==> src/rtl/fetch_unit.sv <==
// Instruction fetch stage: owns the fetch PC, issues credit-limited in-order requests to
// instruction memory and buffers returned words in a small circular queue for decode.
module fetch_unit #(
    parameter logic [63:0] RESET_PC  = 64'h0,
    parameter int unsigned BUF_DEPTH = 2
) (
    input  logic        clk,
    input  logic        rst,
    input  logic        stall_F,
    input  logic        redirect,
    input  logic [63:0] redirect_pc,
    output logic        imem_req_valid,
    input  logic        imem_req_ready,
    output logic [63:0] imem_req_addr,
    input  logic        imem_rsp_valid,
    input  logic [31:0] imem_rsp_data,
    output logic [63:0] PC_F,
    output logic [31:0] Instr_F,
    output logic        valid_F
);

    localparam int unsigned CW = $clog2(BUF_DEPTH + 1);
    localparam int unsigned PW = (BUF_DEPTH > 1) ? $clog2(BUF_DEPTH) : 1;
    localparam logic [CW-1:0] DEPTH_C  = CW'(BUF_DEPTH);
    localparam logic [PW-1:0] LAST_PTR = PW'(BUF_DEPTH - 1);
    localparam logic [31:0]   NOP      = 32'h0000_0013;

    logic [63:0]   fetch_pc;
    logic [CW-1:0] outstanding;
    logic [CW-1:0] drop_cnt;
    logic [CW-1:0] count;
    logic [PW-1:0] head;
    logic [PW-1:0] tail;
    logic [63:0]   buf_pc    [BUF_DEPTH];
    logic [31:0]   buf_instr [BUF_DEPTH];

    logic          pop;
    logic          accept;
    logic          rsp_keep;
    logic [CW:0]   credits_used;
    logic [CW-1:0] outstanding_after_rsp;
    logic [63:0]   rsp_pc;
    logic          unused_redirect_lsbs;

    function automatic logic [PW-1:0] next_ptr(input logic [PW-1:0] p);
        return (p == LAST_PTR) ? '0 : p + PW'(1);
    endfunction

    assign valid_F = (count != '0);
    assign PC_F    = valid_F ? buf_pc[head] : 64'h0;
    assign Instr_F = valid_F ? buf_instr[head] : NOP;

    assign pop = valid_F && !stall_F && !redirect;

    // Credits cover both in-flight requests and buffered words, so the buffer can never overflow.
    assign credits_used   = {1'b0, outstanding} + {1'b0, count} - {{CW{1'b0}}, pop};
    assign imem_req_valid = !rst && !redirect && (credits_used < {1'b0, DEPTH_C});
    assign imem_req_addr  = fetch_pc;
    assign accept         = imem_req_valid && imem_req_ready;

    assign rsp_keep              = imem_rsp_valid && (drop_cnt == '0) && !redirect;
    assign outstanding_after_rsp = outstanding - {{(CW-1){1'b0}}, imem_rsp_valid};

    // With nothing left to drop, every in-flight request is live and contiguous below fetch_pc.
    assign rsp_pc = fetch_pc - {{(62-CW){1'b0}}, outstanding, 2'b00};

    assign unused_redirect_lsbs = ^redirect_pc[1:0];

    always_ff @(posedge clk or posedge rst) begin
        if (rst) begin
            fetch_pc    <= RESET_PC;
            outstanding <= '0;
            drop_cnt    <= '0;
            count       <= '0;
            head        <= '0;
            tail        <= '0;
            for (int unsigned i = 0; i < BUF_DEPTH; i++) begin
                buf_pc[i]    <= '0;
                buf_instr[i] <= NOP;
            end
        end else if (redirect) begin
            fetch_pc    <= {redirect_pc[63:2], 2'b00};
            outstanding <= outstanding_after_rsp;
            drop_cnt    <= outstanding_after_rsp;
            count       <= '0;
            head        <= '0;
            tail        <= '0;
        end else begin
            if (accept) begin
                fetch_pc <= fetch_pc + 64'd4;
            end
            outstanding <= outstanding_after_rsp + {{(CW-1){1'b0}}, accept};
            if (imem_rsp_valid && (drop_cnt != '0)) begin
                drop_cnt <= drop_cnt - CW'(1);
            end
            if (rsp_keep) begin
                buf_pc[tail]    <= rsp_pc;
                buf_instr[tail] <= imem_rsp_data;
                tail            <= next_ptr(tail);
            end
            if (pop) begin
                head <= next_ptr(head);
            end
            count <= count + {{(CW-1){1'b0}}, rsp_keep} - {{(CW-1){1'b0}}, pop};
        end
    end

    always_ff @(posedge clk) begin
        if (!rst) begin
            assert (!(rsp_keep && (count == DEPTH_C)));
            assert (drop_cnt <= outstanding);
            assert (outstanding <= DEPTH_C);
        end
    end

endmodule

==> config.mk <==
export PLATFORM = ihp-sg13g2
export DESIGN_NAME = fetch_unit
export DESIGN_NICKNAME = d
export VERILOG_FILES = /design/src/rtl/fetch_unit.sv
export SDC_FILE = /design/constraint.sdc
export NUM_CORES = 1
export LEC_CHECK = 0
export ABC_AREA = 1
export BUFFER_PORTS_ARGS = -buffer_cell sg13g2_buf_1
export CAP_MARGIN = 20
export CORE_UTILIZATION = 52
export DETAILED_ROUTE_END_ITERATION = 6
export GPL_ROUTABILITY_DRIVEN = 0
export HOLD_SLACK_MARGIN = 0.15
export MAX_ROUTING_LAYER = Metal4
export PLACE_DENSITY = 0.79
export SKIP_LAST_GASP = 1
export SYNTH_ARGS = -nofsm -noshare
export SYNTH_HDL_FRONTEND = slang
export SYNTH_SLANG_ARGS = --single-unit
==> constraint.sdc <==
create_clock -name clk -period 5.25 [get_ports clk]
set_clock_uncertainty 0.05 [all_clocks]
set_input_delay 0.525 -clock clk [delete_from_list [all_inputs] [get_ports clk]]
set_output_delay 0.525 -clock clk [all_outputs]
set_load 0.005 [all_outputs]
==> impl_metrics.toml, run 1 <==
[routing]
wl_metal3_mm = 27.1
finalWirelength_mm = 60.5
drt_iter0_markers = 743
vias = 13144
first_pass_iters = 5
drc = 0
routedWlPerCell_um = 29.3
route.metal4.wl_mm = 3.19
drt-metal2-wl_mm = 30.2
avgViaCountPerCell = 6.37
detail-route-antenna-nets = 0

[synthesis]
yosysTopAreaCellShare_pct = 48.8
yosysSeqAreaShare_pct = 48.8
ys_ff_latch = 258
avgSynthCellArea_um2 = 15.1
yosys_warnings = 1
yosys-top-cells-area = "dfrbpq_1 (49%), mux2_1 (6.5%), o21ai_1 (6.3%)"
syn_inst = 1722
yosysTopAreaCell = "dfrbpq_1"
synth.cell_area_mm2 = 0.0259
synth.distinct_cells = 35

[finish]
layout.cells.non_filler = 2065
nNetsFinal = 2161
areaGrowthSynthToFinish_pct = 16.0
n_antenna_cell = 0
regArea_mm2 = 0.0126
final_cell_area_mm2 = 0.0301
n_fill_cell = 2533
drive_above_1_share_pct = 4.70
multi_input_area_mm2 = 0.0110

[critical_path]
critPathMaxStageDelay_ns = 0.41
reg2reg_depth = 14
cp.arrival_ns = 3.42
required_ns = 5.37
r2r_slack_ns = 1.95
crit_path_cell_trace = "nand2_2 > a21oi_2 > nand4_1 > nor3_2 > nand4_1 > nor3_2 > nand4_1 > nor3_2 > nand4_1 > nor3_2 > nand3_1 > nand2_1 > nand2_1 > o21ai_1"
crit_fanout = 6
crit_type = "flip-flop to flip-flop"
path_buf_inv = 0
crit_path_end_kind = "flip-flop"
crit_slowest_cell = "nand4_1"
timing.rr.start = "outstanding[0]"
critPathTopFamily = "simple AND/OR/NAND/NOR gates"
r2r-end = "buf_pc[126]"
start_kind = "flip-flop"

[timing]
drv_fanout = 0
worst_pin_slew_ns = 0.439
report.final.hold_viol_count = 0
maxSlewHeadroom_pct = 82.5
drv_slew = 0
grt_setup_unrepaired = "false"
tns_ns = 0
setup_viol = 0
fin_crit_sh_pct = 62.9
finalWorstSetupSlack_ns = 1.95
max_freq_ghz = 0.303
period_needed_ns = 3.30
holdWs_ns = 0.242

[clock_network]
ctsHoldBuffers = 0
cts_sinks = 258
htree_num_levels = 3
clk_latency_ns = 0.30
cts_buffers = 42
cts_tree = "built"
root_buffer = "buf_8"
cts_buffer_depth = 3
post_cts.repair.setup_buffers = 0
cts.clk_slew.worst_paths_ns = 0.03
cts-resized-gates = 0

[power]
peakVddDrop_v = 0.00514
p_per_area_mw_per_mm2 = 233
comb_power_share_pct = 17.6
pwr-share-seq_pct = 55.7
power_switching_mw = 1.60
p_int_mw = 5.41
p_clk_share_pct = 26.7
p_sw_share_pct = 22.9
power.leakage_nw = 1340

[grt]
grt_pass1_wl_mm = 92.1
grt_max_degree = 9
overflow = 0
track_usage_pct = 16.1
grt_pass1_vias = 13170
grt_antenna_before_repair = 0

[floorplanning]
dieWidth_um = 258
ios = 264
die_area_mm2 = 0.0667
num_rows = 58
core_area_mm2 = 0.0488
well_tap_count = 0
initial_core_util_pct = 53.1
die_h_um = 258

[place]
dpl_cell_area_mm2 = 0.0280
port_buffers = 257
post-place-cells = 2015
pre_cts_ws_ns = 2.01
hpwl_mm = 48.1

[worst_hold_path]
min_to = "buf_pc[63]"
holdPathStages = 2
min_from = "buf_pc[63]"
hold_class = "flip-flop to flip-flop"

[job]
maxCapViolations = 0

[status]
status = "complete, no violations"
## how the worst max path moves through the flow
stage                   end  slack (ns)  cells past startpoint            from
2_1_floorplan  buf_instr[0]        0.11                      1             rst
3_3_place_gp     buf_pc[63]        2.14                     14  outstanding[0]
3_5_place_dp    buf_pc[126]        2.01                     14  outstanding[0]
4_1_cts         buf_pc[126]        1.99                     14  outstanding[0]
5_1_grt         buf_pc[126]        1.59                     14  outstanding[0]
6_report        buf_pc[126]        1.95                     14  outstanding[0]
## flip-flops by register name, indices dropped and copies added (netlist names)
signal / cells
outstanding: 2
buf_instr: 64
drop_cnt: 2
count: 2
tail: 1
head: 1
imem_req_addr: 62
buf_pc: 124
## Yosys cell counts
cell type	count
inv_1	230
buf_8	1
or2_1	1
nor2b_1	8
nor3_2	14
tielo	1
and2_1	3
nor3_1	31
nand2b_1	16
and3_1	2
dfrbpq_1	258
nand2b_2	1
nor2_1	155
nand4_1	27
a221oi_1	17
mux2_1	93
a21oi_2	1
xnor2_1	53
nor2_2	10
nand2_2	14
inv_2	3
a21o_1	12
nand3_1	62
nor2b_2	3
buf_1	124
nor4_1	13
o21ai_1	180
buf_2	4
buf_4	4
inv_4	1
a21oi_1	146
nand2_1	180
a22oi_1	47
xor2_1	4
nand3b_1	3
## tightest hold or removal path: stages, from the launching register on
cell and delay (ns):
dfrbpq_1 0.17, nand2_1 0.04, nand2_1 0.04
## stage by stage
stage / utilization [%] / power [mW]
global placement: 57.3 / 5.06
global route: 61.6 / 7.29
floorplan: - / 4.73
CTS: 61.6 / 7.01
detailed placement: 57.3 / 5.14
finish: 61.6 / 7.01
## per-layer routing
metal	up-vias	share of wire, %	global-route usage [%]
Metal1	6577	-	-
Metal2	6134	50	28.5
Metal3	433	45	18.5
Metal4	0	5.3	0.713
Metal5	-	0	-
## layout by cell type, fill, tap and decap left out
master      n
nor3_1     31
nand2b_2    1
o21ai_1   180
nand2b_1   16
buf_1     423
nor2b_2     3
xnor2_1    53
tielo       4
and3_1      2
buf_16     41
buf_8       9
nor2_1    155
dfrbpq_1  258
nand2_1   180
inv_1     230
nor2_2     10
nand3b_1    3
nor4_1     13
or2_1       1
a22oi_1    47
a21oi_1   146
a21o_1     12
a221oi_1   17
mux2_1     93
nand2_2    14
a21oi_2     1
nor2b_1     8
nand4_1    27
nor3_2     14
inv_4       1
and2_1      3
xor2_1      4
nand3_1    62
inv_2       3
## cell families (layout without fill, tap and decap cells)
group	after synthesis	count (layout)	share of synthesized area, %
buffers and inverters	367	707	8.88
other	1	4	0.0280
DFF	258	258	48.8
xor gates and xnor gates	57	57	3.19
AOI/OAI and AO/OA	403	403	15.0
and+or+nand+nor	543	543	17.6
muxes	93	93	6.51
## area by class of cell
cell class,instances,area share [%]
Tie cell,4,0.0966
Inverter,234,4.27
Sequential cell,258,42.0
Multi-Input combinational cell,1096,36.5
Clock buffer,50,6.89
Timing Repair Buffer,423,10.2
## power groups by stage
stage / combinational [mW] / clock (mW) / sequential [mW]
3_3_place_gp: 1.18 / 0 / 3.88
4_1_cts: 1.24 / 1.88 / 3.90
2_1_floorplan: 0.895 / 0 / 3.84
5_1_grt: 1.39 / 1.95 / 3.96
6_report: 1.24 / 1.87 / 3.90
3_5_place_dp: 1.23 / 0 / 3.91
Note: power is estimated with default switching activity, not from simulation.
==> run 2: changes to the inputs <==
--- a/config.mk
+++ b/config.mk
@@ -8,12 +8,12 @@
 export ABC_AREA = 1
 export BUFFER_PORTS_ARGS = -buffer_cell sg13g2_buf_1
 export CAP_MARGIN = 20
-export CORE_UTILIZATION = 52
+export CORE_UTILIZATION = 57
 export DETAILED_ROUTE_END_ITERATION = 6
 export GPL_ROUTABILITY_DRIVEN = 0
 export HOLD_SLACK_MARGIN = 0.15
 export MAX_ROUTING_LAYER = Metal4
-export PLACE_DENSITY = 0.79
+export PLACE_DENSITY = 0.82
 export SKIP_LAST_GASP = 1
 export SYNTH_ARGS = -nofsm -noshare
 export SYNTH_HDL_FRONTEND = slang
==> constraint.sdc (replaced) <==
create_clock -name clk -period 3.4 [get_ports clk]
set_clock_uncertainty 0.05 [all_clocks]
set_input_delay 0.34 -clock clk [delete_from_list [all_inputs] [get_ports clk]]
set_output_delay 0.34 -clock clk [all_outputs]
set_load 0.005 [all_outputs]
==> run 2 against run 1 <==
- first-iteration DRC count increased by 27%
- fmax increased by 9.0%
- critical endpoint is now buf_pc[54]
- critical path depth increased by 4
==> impl_metrics.toml, run 2 (synthesis gave the netlist of run 1 again) <==
[critical_path]
crit_fanout = 6
crit_type = "flip-flop to flip-flop"
crit_path_end_kind = "flip-flop"
start_kind = "flip-flop"
required_ns = 3.53
cp.arrival_ns = 3.16

[clock_network]
cts.clk_slew.worst_paths_ns = 0.03
cts_tree = "built"
cts_sinks = 258
clk_latency_ns = 0.31
cts_buffers = 42
cts_buffer_depth = 3
cts-resized-gates = 0
root_buffer = "buf_8"
htree_num_levels = 3

[routing]
detail-route-antenna-nets = 0
routedWlPerCell_um = 29.0
route.metal4.wl_mm = 3.58
drc = 0
wl_metal3_mm = 26.9
first_pass_iters = 5
finalWirelength_mm = 60.5
vias = 13341
avgViaCountPerCell = 6.40
drt-metal2-wl_mm = 30.0
drt_iter0_markers = 946

[floorplanning]
ios = 264
dieWidth_um = 248
well_tap_count = 0
num_rows = 56
core_area_mm2 = 0.0450
die_h_um = 248
initial_core_util_pct = 57.6
die_area_mm2 = 0.0616

[place]
hpwl_mm = 47.3
post-place-cells = 2015
pre_cts_ws_ns = 0.451
port_buffers = 257

[timing]
finalWorstSetupSlack_ns = 0.371
maxSlewHeadroom_pct = 80.4
holdWs_ns = 0.178
max_freq_ghz = 0.330
period_needed_ns = 3.03
fin_crit_sh_pct = 89.1
grt_setup_unrepaired = "false"
drv_slew = 0
worst_pin_slew_ns = 0.492
drv_fanout = 0
report.final.hold_viol_count = 0
setup_viol = 0
tns_ns = 0

[power]
p_per_area_mw_per_mm2 = 357
peakVddDrop_v = 0.00602
power.leakage_nw = 1120

[job]
maxCapViolations = 0

[grt]
track_usage_pct = 17.6
grt_pass1_vias = 13219
grt_pass1_wl_mm = 92.8
overflow = 0
busiest_layer = "Metal2"
use_metal2_pct = 31.7
grt_max_degree = 9
grt_use_metal3_pct = 19.9
grt_antenna_before_repair = 0
grtUsagemetal4_pct = 0.502

[finish]
final_cell_mix = "buf_1 (420), dfrbpq_1 (258), inv_1 (229)"
areaGrowthSynthToFinish_pct = 17.2
layout_commonest_cell = "buf_1"
n_antenna_cell = 0
n_fill_cell = 2114
largest_reg_flops = 124
regMostFlops = "buf_pc"
layout.cells.non_filler = 2084
nNetsFinal = 2180
drive_above_1_share_pct = 4.85

[worst_hold_path]
hold_class = "input port to flip-flop"

[status]
status = "complete, no violations"
## run 2: cell types whose count changed in the layout (fill, tap and decap cells not counted), sizes merged
| cell | change |
|---|---|
| dlygate4sd3 | +19 |
## run 2: area by class of cell
type | instances | area, µm² | area share (%)
repair buffers | 442 | 3390 | 11.1
inverters | 234 | 1290 | 4.23
clock buffers | 50 | 2070 | 6.82
multi-input cells | 1096 | 11000 | 36.1
flip-flops and latches | 258 | 12600 | 41.6
tie cells | 4 | 29.0 | 0.0956
## run 2: stage by stage
stage | area [µm²] | power, mW | util, %
final | 30400 | 10.8 | 67.5
after global routing | 30400 | 11.3 | 67.5
after CTS | 30300 | 10.8 | 67.4
after detailed placement | 28000 | 7.93 | 62.2
after global placement | 28000 | 7.81 | 62.2
after floorplan | 25900 | 7.27 | -
## run 2: final timing paths
path	start	to	cells past startpoint	slack, ns
max	outstanding[0]	buf_pc[54]	18	0.37
min	redirect_pc[11]	imem_req_addr[11]	3	0.18
max reg2reg	outstanding[0]	buf_pc[54]	18	0.37
min reg2reg	buf_pc[60]	buf_pc[60]	2	0.24
max in group asynchronous	rst	imem_req_addr[9]	6	2.02
min in group asynchronous	rst	buf_pc[117]	2	0.32
## run 2: routing by layer
metal   vias to the layer above  share of wire (%)
Metal5                        -                  0
Metal4                        0                5.9
Metal3                      551                 44
Metal2                     6182                 50
Metal1                     6608                  -
## run 2: timing repair
item / in CTS / in global routing
hold buffers: 17 / 2
setup buffers: 0 / 0
hold endpoints to repair: 20 / 3
## run 2: where the power goes
group / switching (mW) / internal, mW
sequential: 0.446 / 5.58
combinational: 1.09 / 0.841
clock: 0.946 / 1.94
## run 2: critical path, cell delays in order, from the launching register on
cell	delay, ns
dfrbpq_1	0.27
nand2_2	0.11
a21oi_2	0.13
nand4_1	0.27
nor3_2	0.15
buf_1	0.17
nand2_2	0.09
nor2_2	0.09
nand2_1	0.11
nor3_1	0.16
nand3_1	0.17
nor3_1	0.23
nand4_1	0.25
nor2_1	0.20
nand4_1	0.18
nand2_1	0.07
nand2b_1	0.10
nand2_1	0.06
nand2_1	0.06
==> run 3: changes to the inputs <==
--- a/config.mk
+++ b/config.mk
@@ -8,12 +8,12 @@
 export ABC_AREA = 1
 export BUFFER_PORTS_ARGS = -buffer_cell sg13g2_buf_1
 export CAP_MARGIN = 20
-export CORE_UTILIZATION = 57
+export CORE_UTILIZATION = 62
 export DETAILED_ROUTE_END_ITERATION = 6
 export GPL_ROUTABILITY_DRIVEN = 0
 export HOLD_SLACK_MARGIN = 0.15
 export MAX_ROUTING_LAYER = Metal4
-export PLACE_DENSITY = 0.82
+export PLACE_DENSITY = 0.89
 export SKIP_LAST_GASP = 1
 export SYNTH_ARGS = -nofsm -noshare
 export SYNTH_HDL_FRONTEND = slang
==> constraint.sdc (replaced) <==
create_clock -name clk -period 3.8 [get_ports clk]
set_clock_uncertainty 0.05 [all_clocks]
set_input_delay 0.38 -clock clk [delete_from_list [all_inputs] [get_ports clk]]
set_output_delay 0.38 -clock clk [all_outputs]
set_load 0.005 [all_outputs]
==> run 3 against run 2 <==
- cell count fell by 1.1%
- clock power fell by 10%
- sequential share of layout area rose by 0.47 points
- critical path depth fell by 4
- non-clock buffer count fell by 22
- die area fell by 6.9%
- flip-flop and latch count did not move
- cell area fell by 1.1%
- power fell by 10%
- hold slack improved by 0.012 ns
- first-iteration DRC count rose by 18%
- largest power group unchanged
==> impl_metrics.toml, run 3 (synthesis gave the netlist of run 1 again) <==
[status]
status = "complete, no violations"

[routing]
avgViaCountPerCell = 6.56
drt_iter0_markers = 1116
routedWlPerCell_um = 29.2
drc = 0
finalWirelength_mm = 60.1
detail-route-antenna-nets = 0
vias = 13521
first_pass_iters = 5

[timing]
tns_ns = 0
drv_fanout = 0
report.final.hold_viol_count = 0
grt_setup_unrepaired = "false"
holdWs_ns = 0.190
maxSlewHeadroom_pct = 84.4
setup_viol = 0
period_needed_ns = 3.19
max_freq_ghz = 0.314
worst_pin_slew_ns = 0.392
drv_slew = 0
fin_crit_sh_pct = 83.8

[critical_path]
critPathMaxStageDelay_ns = 0.39
reg2reg_depth = 14
start_kind = "flip-flop"
cp.depth = 14
path_buf_inv = 0
r2r-end = "buf_pc[62]"
crit_slowest_cell = "nand4_1"
critPathTopFamily = "simple AND/OR/NAND/NOR gates"
r2r_slack_ns = 0.61
cp.arrival_ns = 3.30
timing.rr.start = "outstanding[0]"
crit_path_end_kind = "flip-flop"
crit_path_cell_trace = "nand2_2 > a21oi_2 > nand4_1 > nor3_2 > nand4_1 > nor3_2 > nand4_1 > nor3_2 > nand4_1 > nor3_2 > nand3_1 > nand2_1 > nand2_1 > o21ai_1"
required_ns = 3.92
cp-startpoint = "outstanding[0]"
crit_fanout = 6
crit_type = "flip-flop to flip-flop"
cp-endpoint = "buf_pc[62]"

[finish]
areaGrowthSynthToFinish_pct = 15.9
largest_reg_flops = 124
drive_above_1_share_pct = 4.75
layout_commonest_cell = "buf_1"
nNetsFinal = 2158
n_antenna_cell = 0
final_cell_area_mm2 = 0.0300
final_cell_mix = "buf_1 (420), dfrbpq_1 (258), inv_1 (229)"
regMostFlops = "buf_pc"
layout.cells.non_filler = 2062

[clock_network]
root_buffer = "buf_8"
clk_latency_ns = 0.31
cts_buffer_depth = 3
cts_buffers = 42
cts_sinks = 258
cts.clk_slew.worst_paths_ns = 0.03
cts-resized-gates = 0
cts_tree = "built"
ctsHoldBuffers = 0
post_cts.repair.setup_buffers = 0
htree_num_levels = 3

[place]
post-place-cells = 2012
hpwl_mm = 46.4
dpl_cell_area_mm2 = 0.0280
port_buffers = 257

[worst_hold_path]
hold_class = "input port to flip-flop"

[power]
total_power_mw = 9.72
p_per_area_mw_per_mm2 = 323
peakVddDrop_v = 0.00571
power.leakage_nw = 895

[floorplanning]
dieWidth_um = 239
initial_core_util_pct = 63.4
well_tap_count = 0
die_h_um = 239
num_rows = 53
ios = 264
core_area_mm2 = 0.0409
die_area_mm2 = 0.0573

[grt]
grt_antenna_before_repair = 0
grt_pass1_vias = 13410
grtUsagemetal4_pct = 0.990
grt_max_degree = 9
track_usage_pct = 18.8
grt_pass1_wl_mm = 92.9
overflow = 0
busiest_layer = "Metal2"
use_metal2_pct = 34.0
grt_use_metal3_pct = 20.9

[job]
maxCapViolations = 0
-- run 3: changes by cell type in the layout (fill, tap and decap cells not counted) --
cell           change
buf_2              -3
dlygate4sd3_1     -19
-- run 3: cell type report --
cell class | instances | area (µm²)
clock buffer | 50 | 2070
fill | 1693 | 10800
inverter | 234 | 1290
multi-input combinational | 1096 | 11000
sequential | 258 | 12600
tie | 4 | 29.0
timing repair buffer | 420 | 3050
-- run 3: power breakdown --
part           internal [mW]  switching [mW]  total [mW]
Sequential              5.00           0.412        5.41
Combinational          0.741           0.984        1.73
Clock                   1.73           0.849        2.58
Total                   7.47            2.25        9.72
-- run 3: worst reg2reg max path, stage delays in order (launching register included) --
cell and delay [ns]:
dfrbpq_1 0.26, nand2_2 0.10, a21oi_2 0.11, nand4_1 0.26, nor3_2 0.25, nand4_1 0.39
nor3_2 0.23, nand4_1 0.27, nor3_2 0.22, nand4_1 0.34, nor3_2 0.23, nand3_1 0.14
nand2_1 0.08, nand2_1 0.06, o21ai_1 0.05
-- run 3: through the flow --
stage | worst slack, ns | utilization [%]
final | 0.614 | 73.5
after floorplan | 0.957 | -
after CTS | 0.683 | 73.5
after detailed placement | 0.698 | 68.4
after global routing | 0.313 | 73.5
after global placement | 0.782 | 68.4
-- run 3: layer usage --
| metal | wire, µm | up-vias |
|---|---|---|
| Metal5 | 0 | - |
| Metal4 | 4100 | 0 |
| Metal3 | 26500 | 698 |
| Metal2 | 29500 | 6269 |
| Metal1 | - | 6554 |
-- run 3: worst min path at each step --
stage | startpoint | endpoint | slack [ns] | cells past startpoint
finish | imem_rsp_data[4] | buf_instr[36] | 0.19 | 2
global route | imem_rsp_data[4] | buf_instr[36] | 0.15 | 2
CTS | imem_rsp_data[4] | buf_instr[36] | 0.16 | 2
detailed placement | buf_pc[54] | buf_pc[54] | 0.24 | 2
global placement | buf_pc[60] | buf_pc[60] | 0.23 | 2
floorplan | buf_pc[54] | buf_pc[54] | 0.22 | 2
